`config.mk`:
```
export PLATFORM = ihp-sg13g2
export DESIGN_NAME = dec_scan_ctrl
export DESIGN_NICKNAME = d
export VERILOG_FILES = /design/src/rtl/dec_scan_ctrl.sv
export SDC_FILE = /design/constraint.sdc
export NUM_CORES = 1
export LEC_CHECK = 0
export ABC_AREA = 0
export ABC_CLOCK_PERIOD_IN_PS = 1720
export BUFFER_PORTS_ARGS = -buffer_cell sg13g2_buf_2
export CAP_MARGIN = 10
export CORE_MARGIN = 30
export CORE_UTILIZATION = 35
export CTS_BUF_LIST = sg13g2_buf_4
export DETAILED_ROUTE_END_ITERATION = 6
export REMOVE_ABC_BUFFERS = 1
export SETUP_SLACK_MARGIN = 0.02
export SLEW_MARGIN = 0
export SYNTH_ARGS = -nofsm -noshare
export SYNTH_HDL_FRONTEND = slang
export SYNTH_SLANG_ARGS = --single-unit
```
`constraint.sdc`:
```
create_clock -name clk_i -period 1.72 [get_ports clk_i]
set_input_delay 0.258 -clock clk_i [delete_from_list [all_inputs] [get_ports clk_i]]
set_output_delay 0.258 -clock clk_i [all_outputs]
set_load 0.03 [all_outputs]
```
`src/rtl/dec_scan_ctrl.sv`:
```
// Round-robin scan sequencer driving the select lines and enables of a 3-to-8 active-low decoder.
// Optional macro DEC_SCAN_WRAP_CNT_EN adds an 8-bit wrap counter output (wrap_cnt_o).
module dec_scan_ctrl #(
  parameter int DWELL_W    = 8,
  parameter int GAP_CYCLES = 1
) (
  input  logic               clk_i,
  input  logic               rst_i,
  input  logic               start_i,
  input  logic [7:0]         mask_i,
  input  logic [DWELL_W-1:0] dwell_i,
  output logic               select_a_o,
  output logic               select_b_o,
  output logic               select_c_o,
  output logic               g1_en_o,
  output logic               g2a_en_n_o,
  output logic               g2b_en_n_o,
  output logic               busy_o,
  output logic [2:0]         chan_o,
  output logic               wrap_o
`ifdef DEC_SCAN_WRAP_CNT_EN
  ,
  output logic [7:0]         wrap_cnt_o
`endif
);

  typedef enum logic [1:0] {
    S_IDLE,
    S_SEEK,
    S_ACTIVE,
    S_GAP
  } state_t;

  state_t             r_state;
  logic [2:0]         r_chan;
  logic [2:0]         r_ptr;
  logic [DWELL_W-1:0] r_dwell;
  logic [3:0]         r_gap;
  logic               r_fromIdle;
  logic               r_busy;
  logic               r_wrap;
  logic               r_g1;
  logic               r_g2aN;
  logic               r_g2bN;
`ifdef DEC_SCAN_WRAP_CNT_EN
  logic [7:0]         r_wrapCnt;
`endif

  logic [2:0]         w_next;
  logic               w_goSeek;
  logic [DWELL_W-1:0] w_dwellLoad;

  // First set mask bit strictly after ptr, rotating 0..7; i=8 lands back on ptr itself.
  function automatic logic [2:0] nextChan(input logic [7:0] mask, input logic [2:0] ptr);
    logic [2:0] idx;
    logic       found;
    nextChan = ptr;
    found    = 1'b0;
    for (int i = 1; i <= 8; i++) begin
      idx = ptr + 3'(i);
      if (!found && mask[idx]) begin
        nextChan = idx;
        found    = 1'b1;
      end
    end
  endfunction

  assign w_next      = nextChan(mask_i, r_ptr);
  assign w_goSeek    = start_i && (mask_i != 8'h00);
  assign w_dwellLoad = (dwell_i == '0) ? DWELL_W'(1) : dwell_i;

  always_ff @(posedge clk_i) begin
    if (rst_i) begin
      r_state    <= S_IDLE;
      r_chan     <= 3'd0;
      r_ptr      <= 3'd7;
      r_dwell    <= '0;
      r_gap      <= 4'd0;
      r_fromIdle <= 1'b0;
      r_busy     <= 1'b0;
      r_wrap     <= 1'b0;
      r_g1       <= 1'b0;
      r_g2aN     <= 1'b1;
      r_g2bN     <= 1'b1;
`ifdef DEC_SCAN_WRAP_CNT_EN
      r_wrapCnt  <= 8'd0;
`endif
    end else begin
      r_wrap <= 1'b0;
      r_g1   <= 1'b0;
      r_g2aN <= 1'b1;
      r_g2bN <= 1'b1;
      case (r_state)
        S_IDLE: begin
          if (w_goSeek) begin
            r_state    <= S_SEEK;
            r_fromIdle <= 1'b1;
            r_busy     <= 1'b1;
          end
        end
        S_SEEK: begin
          if (mask_i == 8'h00) begin
            r_state <= S_IDLE;
            r_ptr   <= 3'd7;
            r_busy  <= 1'b0;
          end else begin
            r_state    <= S_ACTIVE;
            r_chan     <= w_next;
            r_dwell    <= w_dwellLoad;
            r_fromIdle <= 1'b0;
            r_wrap     <= (w_next <= r_ptr) && !r_fromIdle;
`ifdef DEC_SCAN_WRAP_CNT_EN
            if ((w_next <= r_ptr) && !r_fromIdle)
              r_wrapCnt <= r_wrapCnt + 8'd1;
`endif
            r_g1       <= 1'b1;
            r_g2aN     <= 1'b0;
            r_g2bN     <= 1'b0;
          end
        end
        S_ACTIVE: begin
          r_ptr <= r_chan;
          if (r_dwell <= DWELL_W'(1)) begin
            r_dwell <= '0;
            if (GAP_CYCLES > 0) begin
              r_state <= S_GAP;
              r_gap   <= 4'(GAP_CYCLES);
            end else if (w_goSeek) begin
              r_state <= S_SEEK;
            end else begin
              r_state <= S_IDLE;
              r_ptr   <= 3'd7;
              r_busy  <= 1'b0;
            end
          end else begin
            r_dwell <= r_dwell - DWELL_W'(1);
            r_g1    <= 1'b1;
            r_g2aN  <= 1'b0;
            r_g2bN  <= 1'b0;
          end
        end
        S_GAP: begin
          // Selects are left untouched here so the decoder inputs never glitch while disabled.
          if (r_gap <= 4'd1) begin
            r_gap <= 4'd0;
            if (w_goSeek) begin
              r_state <= S_SEEK;
            end else begin
              r_state <= S_IDLE;
              r_ptr   <= 3'd7;
              r_busy  <= 1'b0;
            end
          end else begin
            r_gap <= r_gap - 4'd1;
          end
        end
        default: begin
          r_state <= S_IDLE;
          r_busy  <= 1'b0;
        end
      endcase
    end
  end

  assign select_a_o = r_chan[0];
  assign select_b_o = r_chan[1];
  assign select_c_o = r_chan[2];
  assign chan_o     = r_chan;
  assign g1_en_o    = r_g1;
  assign g2a_en_n_o = r_g2aN;
  assign g2b_en_n_o = r_g2bN;
  assign busy_o     = r_busy;
  assign wrap_o     = r_wrap;
`ifdef DEC_SCAN_WRAP_CNT_EN
  assign wrap_cnt_o = r_wrapCnt;
`endif

endmodule
```
==> results by stage, run 1 <==
Place:
- Routability-driven placement finished with a final weighted congestion of 0.480.
- The worst slack at placement is 0.0519 ns.
- The post-DP HPWL is 7050 µm.
- After detailed placement, the total cell area comes to 4690 µm².
- Input and output buffers added on the ports amount to 29.

Final layout:
- The area of all placed cells without fillers is 4830 µm².
- The sequential cells in the finished layout cover a total of 1230 µm².
- After filler insertion, the fill cell instance count of the layout stands at 796.
- Of the cells placed in the final design, the portion with a size suffix greater than 1 is 0.141.
- Summing all multi-input logic gate instances after layout gives 2590 µm².
- The final layout net count is 393.
- 0 antenna diodes ended up in the layout.
- The layout overhead on the synthesized area is 11.7%.

Global route:
- The number of antenna violations at the first check in global routing was 0.
- The first-pass GRT wire length is 13500 µm.
- The via count of the first global-routing pass came to 2292.
- The pin count of the biggest net entering global routing is 9.
- The final global-route overflow total is 0.
- The aggregate global-route resource usage is 0.0387.

Timing:
- Setup violations remaining at the end of the flow were counted as 0.
- The final number of hold-violating endpoints is 0.
- Adding up every negative setup slack in the final design gives 0 ns.
- The worst slew margin relative to its limit is 0.883.
- The worst hold slack is 0.229 ns.
- For the pin with the worst max-slew slack, the measured transition is 0.293 ns.
- The number of max-slew violations in the final report is 0.
- The clock period minus worst slack is 1.61 ns.
- The max-fanout violation count is 0.
- The final cycle utilization of the critical path is 0.939.
- Setup repair after global routing left no endpoint under its margin.
- In the post-route analysis, the smallest setup slack over all paths is 0.105 ns.
- The achievable clock frequency is 619 MHz.
- The clock arrives with 0.00420 ns of skew.

Hold path:
- The worst hold path belongs to the class input port to register.

Power and ir drop:
- The power consumption is 1.89 mW.
- The ratio of total power to cell area is 391 nW/µm².
- Summed over all cells, the static leakage comes to 473 nW.
- The peak supply drop is 3.69 mV.

Setup path:
- The data arrival time at the worst-slack endpoint is 1.69 ns.
- The buffering stage count on the worst path with inverters included is 2.
- The number of gates on the worst path with buffers counted is 9.
- Among all stages on the critical path, the largest delay is contributed by mux4_1.
- In this run the critical register-to-register path is launched from r_ptr[1]$_SDFFE_PP1P_.
- The required time of the critical path is 1.80 ns.
- In this design, the stage delay of the slowest critical-path cell is 0.27 ns.
- STA classifies the critical path startpoint as a register.
- The most critical setup path has its endpoint at wrap_o$_SDFF_PP0_.
- The startpoint-to-endpoint class of the critical path is register to register.
- Tracing the worst setup path back leads to its startpoint at r_ptr[1]$_SDFFE_PP1P_.
- The end of the worst register-to-register path is wrap_o$_SDFF_PP0_.
- The family with the most delay on the worst path is multiplexers.
- Walking the worst path, the cells encountered are buf_8 -> buf_1 -> mux4_1 -> mux2_1 -> a221oi_1 -> o21ai_1 -> a22oi_1 -> nor4_1 -> or3_1.
- The number of cells traversed by the worst register-to-register path is 9.
- Along the worst path, the maximum fanout reaches 8.
- The critical path capture point type is a register.
- The setup slack of the most critical reg-to-reg path is 0.11 ns.

Route:
- The antenna violation net count after detailed routing is 0.
- The detailed-routing iteration count for the pre-antenna-repair pass is 4.
- The total number of vias is 2289.
- The detailed router finished its first iteration with 129 violations.
- The residual DRC count is 0.
- Detailed routing placed a total of 3730 µm of wire on Metal3.
- After detailed routing, the wire length on Metal2 is 4500 µm.
- The length of routed Metal4 wiring is 255 µm.
- The ratio of routed vias to standard cells is 6.10.
- The detailed-route wire length is 8480 µm.
- The detail-routed net length per standard cell is 22.6 µm.

Clock tree:
- The CTS tree is done.
- The root cell of the clock tree is buf_4.
- The clock net in this run drives a total of 25 sinks.
- The largest buffer count on any clock path is 2.
- The clock reaches the later pin of the worst-skew pair after 0.19 ns.
- The clock-pin slew reported for the worst setup and hold paths after clock tree synthesis is 0.05 ns.
- After clock tree synthesis, the flow added hold-fix buffers numbering 0.
- The number of buffers inserted during clock tree synthesis is 5.
- The number of H-tree branching levels is 2.

Synthesis:
- Of the total synthesized cell area, the portion taken by XOR and XNOR cells is 0.0168.
- After synthesis, the cell types taking the most area are dfrbpq_1 (28%), mux4_1 (8.8%), nor2_1 (5.7%), o21ai_1 (5.5%), a21oi_1 (5.2%).
- The multiplexer fraction of the synthesized cell area is 0.140.
- After synthesis, the largest family of logic cells by area is simple AND/OR/NAND/NOR gates.
- The area of the mapped netlist is 4320 µm².
- Counting instances in the post-synthesis netlist gives the leading cell types as nor2_1 (34), o21ai_1 (26), a21oi_1 (25), dfrbpq_1 (25), nand2_1 (20).
- The synthesized instance count is 295.
- The area share of the largest cell type after synthesis is 0.283.
- The dominant synthesized flop cell is dfrbpq_1.
- The mean area per synthesized cell is 14.7 µm².
- The largest total area in the synthesized netlist belongs to dfrbpq_1.
- The simple-gate share of the synthesized area is 0.238.
- The number of warnings reported in the yosys synthesis log is 1.
- Of the synthesized area, sequential elements account for 0.283.
- Synthesis inferred 25 register bits.
- The dominant cell by count in the synthesized netlist is nor2_1.
- The netlist uses 34 different library cells.
- The synthesized-area fraction occupied by ao, oa, aoi and oai cells is 0.204.

Floorplanning:
- The die covers 29300 µm².
- The starting utilization of the core area is 0.356.
- The area of the core is 12200 µm².
- The inserted tap cell count is 0.
- The width of the die is 171 µm.
- The number of I/O pins is 30.
- The floorplan has 29 rows.
- The die extent in y is 171 µm.

Run status:
- The flow ran to the end, and the final reports show no timing, DRC or antenna violations.

Run:
- Across the run, the number of max-cap violations was 0.
-- power by group --
group	switching [mW]	internal (mW)
combinational	0.398	0.351
sequential	0.0375	0.865
clock	0.122	0.113
total	0.558	1.33
-- how the worst min path moves through the flow --
stage | startpoint | endpoint | depth (start not counted)
6_report | rst_i | r_dwell[3]$_SDFFE_PP0P_ | 2
5_1_grt | rst_i | r_dwell[3]$_SDFFE_PP0P_ | 2
4_1_cts | rst_i | r_dwell[3]$_SDFFE_PP0P_ | 2
3_5_place_dp | r_gap[3]$_SDFFE_PP0P_ | r_gap[3]$_SDFFE_PP0P_ | 2
3_3_place_gp | r_gap[3]$_SDFFE_PP0P_ | r_gap[3]$_SDFFE_PP0P_ | 2
2_1_floorplan | r_gap[3]$_SDFFE_PP0P_ | r_gap[3]$_SDFFE_PP0P_ | 2
-- cell type report --
cell class,count,area share
multi-input combinational,229,0.538
clock buffer,5,0.0150
clock inverter,3,0.00338
sequential,25,0.254
inverter,16,0.0207
tie,25,0.0376
timing repair buffer,72,0.132
-- state kept, by name, indices dropped and copies added (netlist names) --
name and flops:
r_gap 4, r_ptr 3, r_fromIdle 1, g1_en_o 1, g2b_en_n_o 1, wrap_o 1
r_state 2, r_dwell 8, busy_o 1, chan_o 3
-- what timing repair did --
item,4_1_cts,5_1_grt
setup endpoints to repair,0,3
setup buffers,0,4
resized for setup,0,6
-- layer usage --
| layer | up-vias | GRT usage | part of all wire |
|---|---|---|---|
| Metal2 | 1022 | 0.0991 | 0.53 |
| Metal4 | 0 | 0 | 0.030 |
| Metal5 | - | 0 | 0 |
| Metal3 | 46 | 0.0601 | 0.44 |
| Metal1 | 1221 | - | - |
-- cell usage in the layout, fill, tap and decap left out, drive strengths merged --
cell type,Yosys,layout
or3,3,3
xor2,2,2
buf,24,77
nor3,14,14
xnor2,3,3
nor4,3,3
tiehi,1,25
nor2b,10,10
a21oi,27,27
or4,2,2
nand4,3,3
a22oi,17,17
nand2b,5,5
or2,5,5
nand2,20,20
and2,9,9
and4,3,3
a21o,7,7
mux4,10,10
nand3,2,2
o21ai,26,26
nor2,34,34
nand3b,4,4
dfrbpq,25,25
a221oi,8,8
inv,16,19
mux2,12,12
-- per-stage QoR --
step | instances | util
floorplan | 295 | -
global placement | 363 | 0.386
detailed placement | 363 | 0.386
CTS | 371 | 0.393
global route | 375 | 0.397
finish | 375 | 0.397
-- kinds of logic after synthesis --
logic type      Yosys count
mux                      22
compound gates           85
flops                    25
xor+xnor                  5
other cells               1
simple gates            117
buf+inv                  40
Power figures use the tool's default switching activity.
==> inputs of run 2 (changes only) <==
--- a/config.mk
+++ b/config.mk
@@ -15,2 +15,3 @@
 export DETAILED_ROUTE_END_ITERATION = 6
+export PLACE_DENSITY = 0.63
 export REMOVE_ABC_BUFFERS = 1
==> constraint.sdc (replaced) <==
create_clock -name clk_i -period 1.72 [get_ports clk_i]
set_input_delay 0.344 -clock clk_i [delete_from_list [all_inputs] [get_ports clk_i]]
set_output_delay 0.344 -clock clk_i [all_outputs]
set_load 0.03 [all_outputs]
==> run 2 against run 1 <==
First-iteration DRC count down 12%; clock-buffer cell count did not move; core utilization increased by 0.85 points; non-clock buffer count rose by 7; via count increased by 2.5%; power rose by 2.5%; largest cell class unchanged.
==> results by stage, run 2 (synthesis gave the netlist of run 1 again) <==
Run status:
- The flow ran to the end, and the final reports show no timing, DRC or antenna violations.

Timing:
- The clock period minus worst slack is 1.67 ns (+0.0504 ns).
- The worst slew margin relative to its limit came to 0.902 (+0.0192).
- The transition time at the pin with the least slew margin came to 0.245 ns (-0.0482 ns).
- The final cycle utilization of the critical path came to 0.968 (+0.0293).
- The number of max-slew violations in the final report was 0 (unchanged).
- The max-fanout violation count was 0 (unchanged).
- Setup repair after global routing could not meet its margin everywhere.
- The achievable clock frequency is 601 MHz (-3.0%).
- The clock skew is 0.00374 ns (-0.000462 ns).
- The final number of hold-violating endpoints is 0 (unchanged).
- The total setup violations reported at the end of the flow came to 0 (unchanged).

Route:
- The starting DRC count in detailed routing is 114 (-12%).
- The detailed-routing iteration count for the pre-antenna-repair pass is 4 (unchanged).
- The detail-routed net length per standard cell is 23.2 µm (+2.5%).
- The ratio of routed vias to standard cells came to 6.14 (+0.61%).
- The detailed-route wire length was 8850 µm (+4.4%).
- The antenna violation net count after detailed routing is 0 (unchanged).
- The total number of vias is 2346 (+2.5%).
- The residual DRC count came to 0 (unchanged).

Place:
- The number of I/O port buffers is 29 (unchanged).
- The last weighted congestion value of the routability-driven placer is 0.485 (+1.0%).
- The post-DP HPWL came to 7130 µm (+1.1%).
- The post-detailed-placement cell area is 4750 µm² (+1.3%).

Setup path:
- The required time of the critical path is 1.80 ns (about the same).
- The worst setup path is launched from a register.
- The data arrival time at the worst-slack endpoint is 1.75 ns (+0.06 ns).
- The first element of the critical path is r_ptr[0]$_SDFFE_PP1P_.
- The startpoint identified for the worst register-to-register timing path is r_ptr[0]$_SDFFE_PP1P_.
- The startpoint-to-endpoint class of the critical path is register to register.
- The critical path capture point type is a register.
- The maximum fanout count along the critical path is 8 (unchanged).

Global route:
- The aggregate global-route resource usage is 0.0408 (+0.00207).
- The via count of the first global-routing pass came to 2339 (+2.1%).
- The number of antenna violations at the first check in global routing is 0 (unchanged).
- The final global-route overflow total is 0 (unchanged).
- The first-pass GRT wire length is 14100 µm (+4.5%).
- The pin count of the biggest net entering global routing is 9 (unchanged).

Floorplanning:
- The number of placement rows is 29 (unchanged).
- The starting utilization of the core area is 0.356 (unchanged).
- The width of the die was 171 µm (unchanged).
- The area of the core was 12200 µm² (unchanged).
- The number of I/O pins was 30 (unchanged).
- The inserted tap cell count is 0 (unchanged).
- The die extent in y is 171 µm (unchanged).
- The full die area was 29300 µm² (unchanged).

Clock tree:
- The clock-pin slew reported for the worst setup and hold paths after clock tree synthesis came to 0.05 ns (about the same).
- The largest buffer count on any clock path is 2 (unchanged).
- The clock latency of the later-clocked register in the worst-skew pair came to 0.19 ns (about the same).
- The number of H-tree branching levels came to 2 (unchanged).
- The hold buffer count at CTS came to 0 (unchanged).
- The number of sinks on the clock net came to 25 (unchanged).
- The number of buffers inserted during clock tree synthesis is 5 (unchanged).
- TritonCTS built the clock tree.
- The root cell of the clock tree is buf_4.

Power and ir drop:
- The ratio of total power to cell area came to 392 nW/µm² (+0.35%).
- The leakage component of the power is 464 nW (-1.9%).
- The peak supply drop is 2.38 mV (-35%).

Final layout:
- In the layout the commonest cells are buf_2 (38), buf_1 (37), nor2_1 (34).
- From synthesis to final layout, the design area changed by 14.1%.
- The final layout net count was 400 (+1.8%).
- The number of antenna diodes is 0 (unchanged).
- The number of flip-flops under the largest register name was 8 (unchanged).
- The share of layout cells above drive strength 1 is 0.160 (+0.0184).
- The area of all placed cells without fillers is 4930 µm² (+2.1%).
- r_dwell holds more flip-flops than any other register.
- The most common library cell in the layout ignoring fill and taps is buf_2.
- The largest registers in the layout are r_dwell: 8 flops, r_gap: 4 flops.
- The end-of-flow core utilization is 0.406 (+0.00851).

Hold path:
- The worst hold path begins at r_gap[3]$_SDFFE_PP0P_.
- The path class of the tightest hold or removal check is register to register.

Run:
- The number of maximum-capacitance constraint violations is 0 (unchanged).
==> run 2: cell types whose count changed in the layout (fill, tap and decap cells not counted), sizes merged <==
cell,previous run,this run
buf,77,84
==> run 2: where the power goes <==
part           switching [mW]  internal (mW)
logic                   0.412          0.376
clock network           0.128          0.113
registers              0.0389          0.866
total                   0.579           1.35
==> run 2: repair_timing <==
item	4_1_cts	5_1_grt
gates resized for setup	2	7
setup buffers	2	8
setup endpoints to repair	1	4
pin swaps	1	9
endpoints found under the hold margin	0	0
==> run 2: through the flow <==
step | std cells | setup TNS (ns) | hold WS, ns | setup slack [ns] | power [mW]
floorplan | 295 | -0.387 | 0.253 | -0.182 | 1.42
global placement | 365 | 0 | 0.266 | 0.0433 | 1.66
detailed placement | 365 | -0.000121 | 0.265 | -0.000121 | 1.66
CTS | 375 | 0 | 0.281 | 0.0274 | 1.92
global route | 382 | -0.0196 | 0.292 | -0.0196 | 2.05
finish | 382 | 0 | 0.279 | 0.0549 | 1.93
==> run 2: critical path, cell delays in order (launching register included) <==
cell and delay [ns]:
dfrbpq_2 0.20, buf_8 0.09, mux4_1 0.26, nand3b_1 0.16, and4_1 0.14, a22oi_1 0.10, a21oi_2 0.10, a221oi_1 0.20
buf_1 0.11, nor3_1 0.04, or3_1 0.14
==> run 2: layer usage <==
layer / vias up / global-route usage / part of all wire / wire (µm)
Metal3: 38 / 0.0609 / 0.43 / 3770
Metal1: 1237 / - / - / -
Metal5: - / 0 / 0 / 0
Metal2: 1071 / 0.107 / 0.55 / 4890
Metal4: 0 / 0 / 0.023 / 202
==> run 2: area by class of cell <==
| type | instances | area (µm²) |
|---|---|---|
| clock inverter | 3 | 16.3 |
| timing repair buffer | 79 | 729 |
| inverter | 16 | 99.8 |
| sequential | 25 | 1230 |
| tie | 25 | 181 |
| fill | 812 | 7220 |
| clock buffer | 5 | 72.6 |
| multi-input combinational | 229 | 2600 |
==> run 2: final timing paths <==
| check | depth (start not counted) | to | slack, ns |
|---|---|---|---|
| max | 10 | wrap_o$_SDFF_PP0_ | 0.05 |
| min | 2 | r_gap[3]$_SDFFE_PP0P_ | 0.28 |
| max reg2reg | 10 | wrap_o$_SDFF_PP0_ | 0.05 |
| min reg2reg | 2 | r_gap[3]$_SDFFE_PP0P_ | 0.28 |
==> inputs of run 3 (changes only) <==
--- a/config.mk
+++ b/config.mk
@@ -15,2 +15,3 @@
 export DETAILED_ROUTE_END_ITERATION = 6
+export GPL_TIMING_DRIVEN = 0
 export PLACE_DENSITY = 0.63
==> constraint.sdc (replaced) <==
create_clock -name clk_i -period 1.72 [get_ports clk_i]
set_input_delay 0.086 -clock clk_i [delete_from_list [all_inputs] [get_ports clk_i]]
set_output_delay 0.086 -clock clk_i [all_outputs]
set_load 0.03 [all_outputs]
==> run 3 against run 2 <==
The run now ends with negative setup slack unresolved; clock-buffer cell count unchanged; non-clock buffer count shrank 5; die area stayed put; critical path depth increased by 1; critical path type unchanged; largest cell class unchanged.
==> results by stage, run 3 (synthesis gave the netlist of run 1 again) <==
Global route:
- The aggregate global-route resource usage is 0.0408 (about the same).
- The pin count of the biggest net entering global routing is 9 (unchanged).
- The final global-route overflow total came to 0 (unchanged).
- The number of antenna violations at the first check in global routing is 0 (unchanged).
- The via count of the first global-routing pass came to 2327 (-0.51%).
- The first-pass GRT wire length is 14100 µm (-0.25%).

Final layout:
- The final layout net count came to 395 (-1.3%).
- The largest register by flop count is r_dwell.
- The top cell types in the final layout, fill and taps aside, are buf_1 (33), buf_2 (33), nor2_1 (32).
- The end-of-flow core utilization was 0.407 (+0.00119).
- The share of layout cells above drive strength 1 is 0.162 (+0.00212).
- The area of all placed cells without fillers is 4940 µm² (+0.29%).
- The fill cell total of the finished layout is 796 (-2.0%).
- The final instance count without filler cells is 377 (-1.3%).
- The area of the multi-input gates was 2600 µm² (+0.14%).
- The number of antenna diodes is 0 (unchanged).
- The number of flip-flops under the largest register name is 8 (unchanged).
- The register area is 1230 µm² (unchanged).
- In the final layout, the registers with the most flip-flops are r_dwell: 8 flops, r_gap: 4 flops.
- From synthesis to final layout, the design area changed by 14.4%.

Floorplanning:
- The die extent in y was 171 µm (unchanged).
- The full die area is 29300 µm² (unchanged).
- The starting utilization of the core area is 0.356 (unchanged).
- The width of the die is 171 µm (unchanged).
- The number of I/O pins is 30 (unchanged).
- The area of the core is 12200 µm² (unchanged).
- The number of placement rows is 29 (unchanged).
- The inserted tap cell count is 0 (unchanged).

Setup path:
- The required time of the critical path came to 1.80 ns (about the same).
- The first element of the critical path is r_ptr[0]$_SDFFE_PP1P_.
- The setup slack of the most critical reg-to-reg path is -0.001 ns (-0.06 ns).
- In this run the critical register-to-register path is launched from r_ptr[0]$_SDFFE_PP1P_.
- The number of gates on the worst path with buffers counted was 11 (+1).
- Among cell families on the critical path, the largest total delay comes from simple AND/OR/NAND/NOR gates.
- For this design, the slowest cell found on the critical path is mux4_1.
- The longest individual stage delay on the worst path is 0.27 ns (about the same).
- The critical path is of the register to register type.
- Walking the worst path, the cells encountered are buf_8 -> buf_16 -> mux4_1 -> and2_1 -> a21oi_2 -> nand4_1 -> buf_2 -> a21oi_2 -> a221oi_1 -> nor4_1 -> or3_1.
- By instance count, the cell type seen most on the critical path is a21oi_2.
- The maximum fanout count along the critical path is 7 (-1).
- The number of cells traversed by the worst register-to-register path is 11 (+1).
- STA classifies the critical path startpoint as a register.
- The end of the critical path is wrap_o$_SDFF_PP0_.
- The data arrival time at the worst-slack endpoint came to 1.80 ns (+0.05 ns).
- The worst setup path is captured at a register.
- The end of the worst register-to-register path is wrap_o$_SDFF_PP0_.
- The buffering stage count on the worst path with inverters included is 3 (+1).

Route:
- The total number of vias is 2271 (-3.2%).
- The length of routed Metal4 wiring is 244 µm (+21%).
- The Metal2 routed wirelength after detailed routing was 4870 µm (-0.29%).
- The starting DRC count in detailed routing is 130 (+14%).
- The detail-routed net length per standard cell was 23.1 µm (-0.46%).
- The residual DRC count is 0 (unchanged).
- After detailed routing, no signal wire sits above Metal4.
- The ratio of routed vias to standard cells is 6.02 (-1.9%).
- The antenna violation net count after detailed routing came to 0 (unchanged).
- The detailed-route wire length is 8700 µm (-1.8%).
- The detailed-routing iteration count for the pre-antenna-repair pass is 4 (unchanged).
- The wire length on Metal3 came to 3580 µm (-4.9%).

Run status:
- The flow ran to the end, but the final reports show violations.
- The checks that failed: negative setup slack.

Place:
- The number of placed instances, taps included came to 351 (-3.8%).
- The last weighted congestion value of the routability-driven placer is 0.487 (+0.45%).
- The number of I/O port buffers is 29 (unchanged).
- The post-detailed-placement cell area is 4550 µm² (-4.2%).
- The post-DP HPWL is 6790 µm (-4.8%).

Timing:
- The max-fanout violation count is 0 (unchanged).
- The number of max-slew violations in the final report is 0 (unchanged).
- The aggregate negative setup slack is -0.00120 ns (-0.00120 ns).
- Setup repair after global routing could not meet its margin everywhere.
- The total setup violations reported at the end of the flow is 1 (+1).
- The achievable clock frequency is 581 MHz (-3.3%).
- The clock skew is 0.00421 ns (+0.000465 ns).
- The final number of hold-violating endpoints came to 0 (unchanged).
- The worst slew margin relative to its limit is 0.889 (-0.0136).
- The clock period minus worst slack is 1.72 ns (+0.0561 ns).
- The transition time at the pin with the least slew margin is 0.279 ns (+0.0340 ns).
- The worst path setup slack after routing came to -0.00120 ns (-0.0561 ns).
- The final cycle utilization of the critical path is 1.00 (+0.0326).

Clock tree:
- The largest buffer count on any clock path was 2 (unchanged).
- The root cell of the clock tree is buf_4.
- The clock-pin slew reported for the worst setup and hold paths after clock tree synthesis came to 0.05 ns (about the same).
- The clock latency of the later-clocked register in the worst-skew pair is 0.19 ns (about the same).
- TritonCTS built the clock tree.
- The number of sinks on the clock net came to 25 (unchanged).
- The hold buffer count at CTS came to 0 (unchanged).
- The number of H-tree branching levels is 2 (unchanged).
- The number of buffers inserted during clock tree synthesis is 5 (unchanged).

Power and ir drop:
- The power share of the clock group is 0.125 (about the same).
- The ratio of total power to cell area is 389 nW/µm² (-0.75%).
- The share of power burned in registers is 0.467 (about the same).
- The peak supply drop is 3.23 mV (+36%).
- The switching portion of total power is 0.297 (-0.00243).
- The reported net switching power is 0.572 mW (-1.3%).
- The leakage component of the power is 467 nW (+0.60%).
- The internal power of the cells is 1.35 mW (-0.11%).
- The logic gate share of total power is 0.408 (about the same).

Hold path:
- In this run the worst hold path is classified as input port to register.

Run:
- The number of maximum-capacitance constraint violations came to 0 (unchanged).
run 3: through the flow:
step	hold WS, ns	power, mW	worst slack (ns)
2_1_floorplan	0.139	1.42	-0.182
3_3_place_gp	0.271	1.58	-0.592
3_5_place_dp	0.276	1.61	-0.474
4_1_cts	0.0796	1.91	0.0290
5_1_grt	0.0842	2.04	-0.0975
6_report	0.0893	1.92	-0.00120
run 3: area by class of cell:
cell class	instances	area share
Tie cell	25	0.0367
Timing Repair Buffer	74	0.150
Clock inverter	3	0.00330
Sequential cell	25	0.249
Clock buffer	5	0.0147
Inverter	16	0.0202
Multi-Input combinational cell	229	0.527
run 3: per-layer routing:
| metal | vias to the layer above | global-route usage |
|---|---|---|
| Metal5 | - | 0 |
| Metal4 | 0 | 0 |
| Metal3 | 39 | 0.0611 |
| Metal2 | 1003 | 0.107 |
| Metal1 | 1229 | - |
run 3: worst register-to-register path: cells and delay by family, from the launching register on:
| family | cells | stage delay (ns) |
|---|---|---|
| and+or+nand+nor | 4 | 0.54 |
| buffers and inverters | 3 | 0.31 |
| muxes | 1 | 0.27 |
| AOI/OAI and AO/OA | 3 | 0.27 |
| DFF | 1 | 0.21 |
run 3: power groups by stage:
stage	logic (mW)	clock network, mW	registers, mW
finish	0.786	0.241	0.898
global route	0.863	0.276	0.902
detailed placement	0.704	0	0.906
global placement	0.634	0	0.950
floorplan	0.463	0	0.961
CTS	0.761	0.252	0.897
run 3: what timing repair did:
item / in CTS / in global routing
gates resized for setup: 25 / 10
setup endpoints to repair: 4 / 4
pin swaps: 9 / 10
setup buffers: 11 / 7
run 3: worst min-delay path by stage:
stage                     slack (ns)                 endpoint                   from  cells after the start
after global routing            0.08  r_dwell[7]$_SDFFE_PP0P_             dwell_i[7]                      3
after detailed placement        0.28    r_gap[3]$_SDFFE_PP0P_  r_gap[3]$_SDFFE_PP0P_                      2
after CTS                       0.08  r_dwell[7]$_SDFFE_PP0P_             dwell_i[7]                      3
final                           0.09  r_dwell[7]$_SDFFE_PP0P_             dwell_i[7]                      3
after floorplan                 0.14      busy_o$_SDFFE_PP0P_                  rst_i                      1
after global placement          0.27    r_gap[3]$_SDFFE_PP0P_  r_gap[3]$_SDFFE_PP0P_                      2
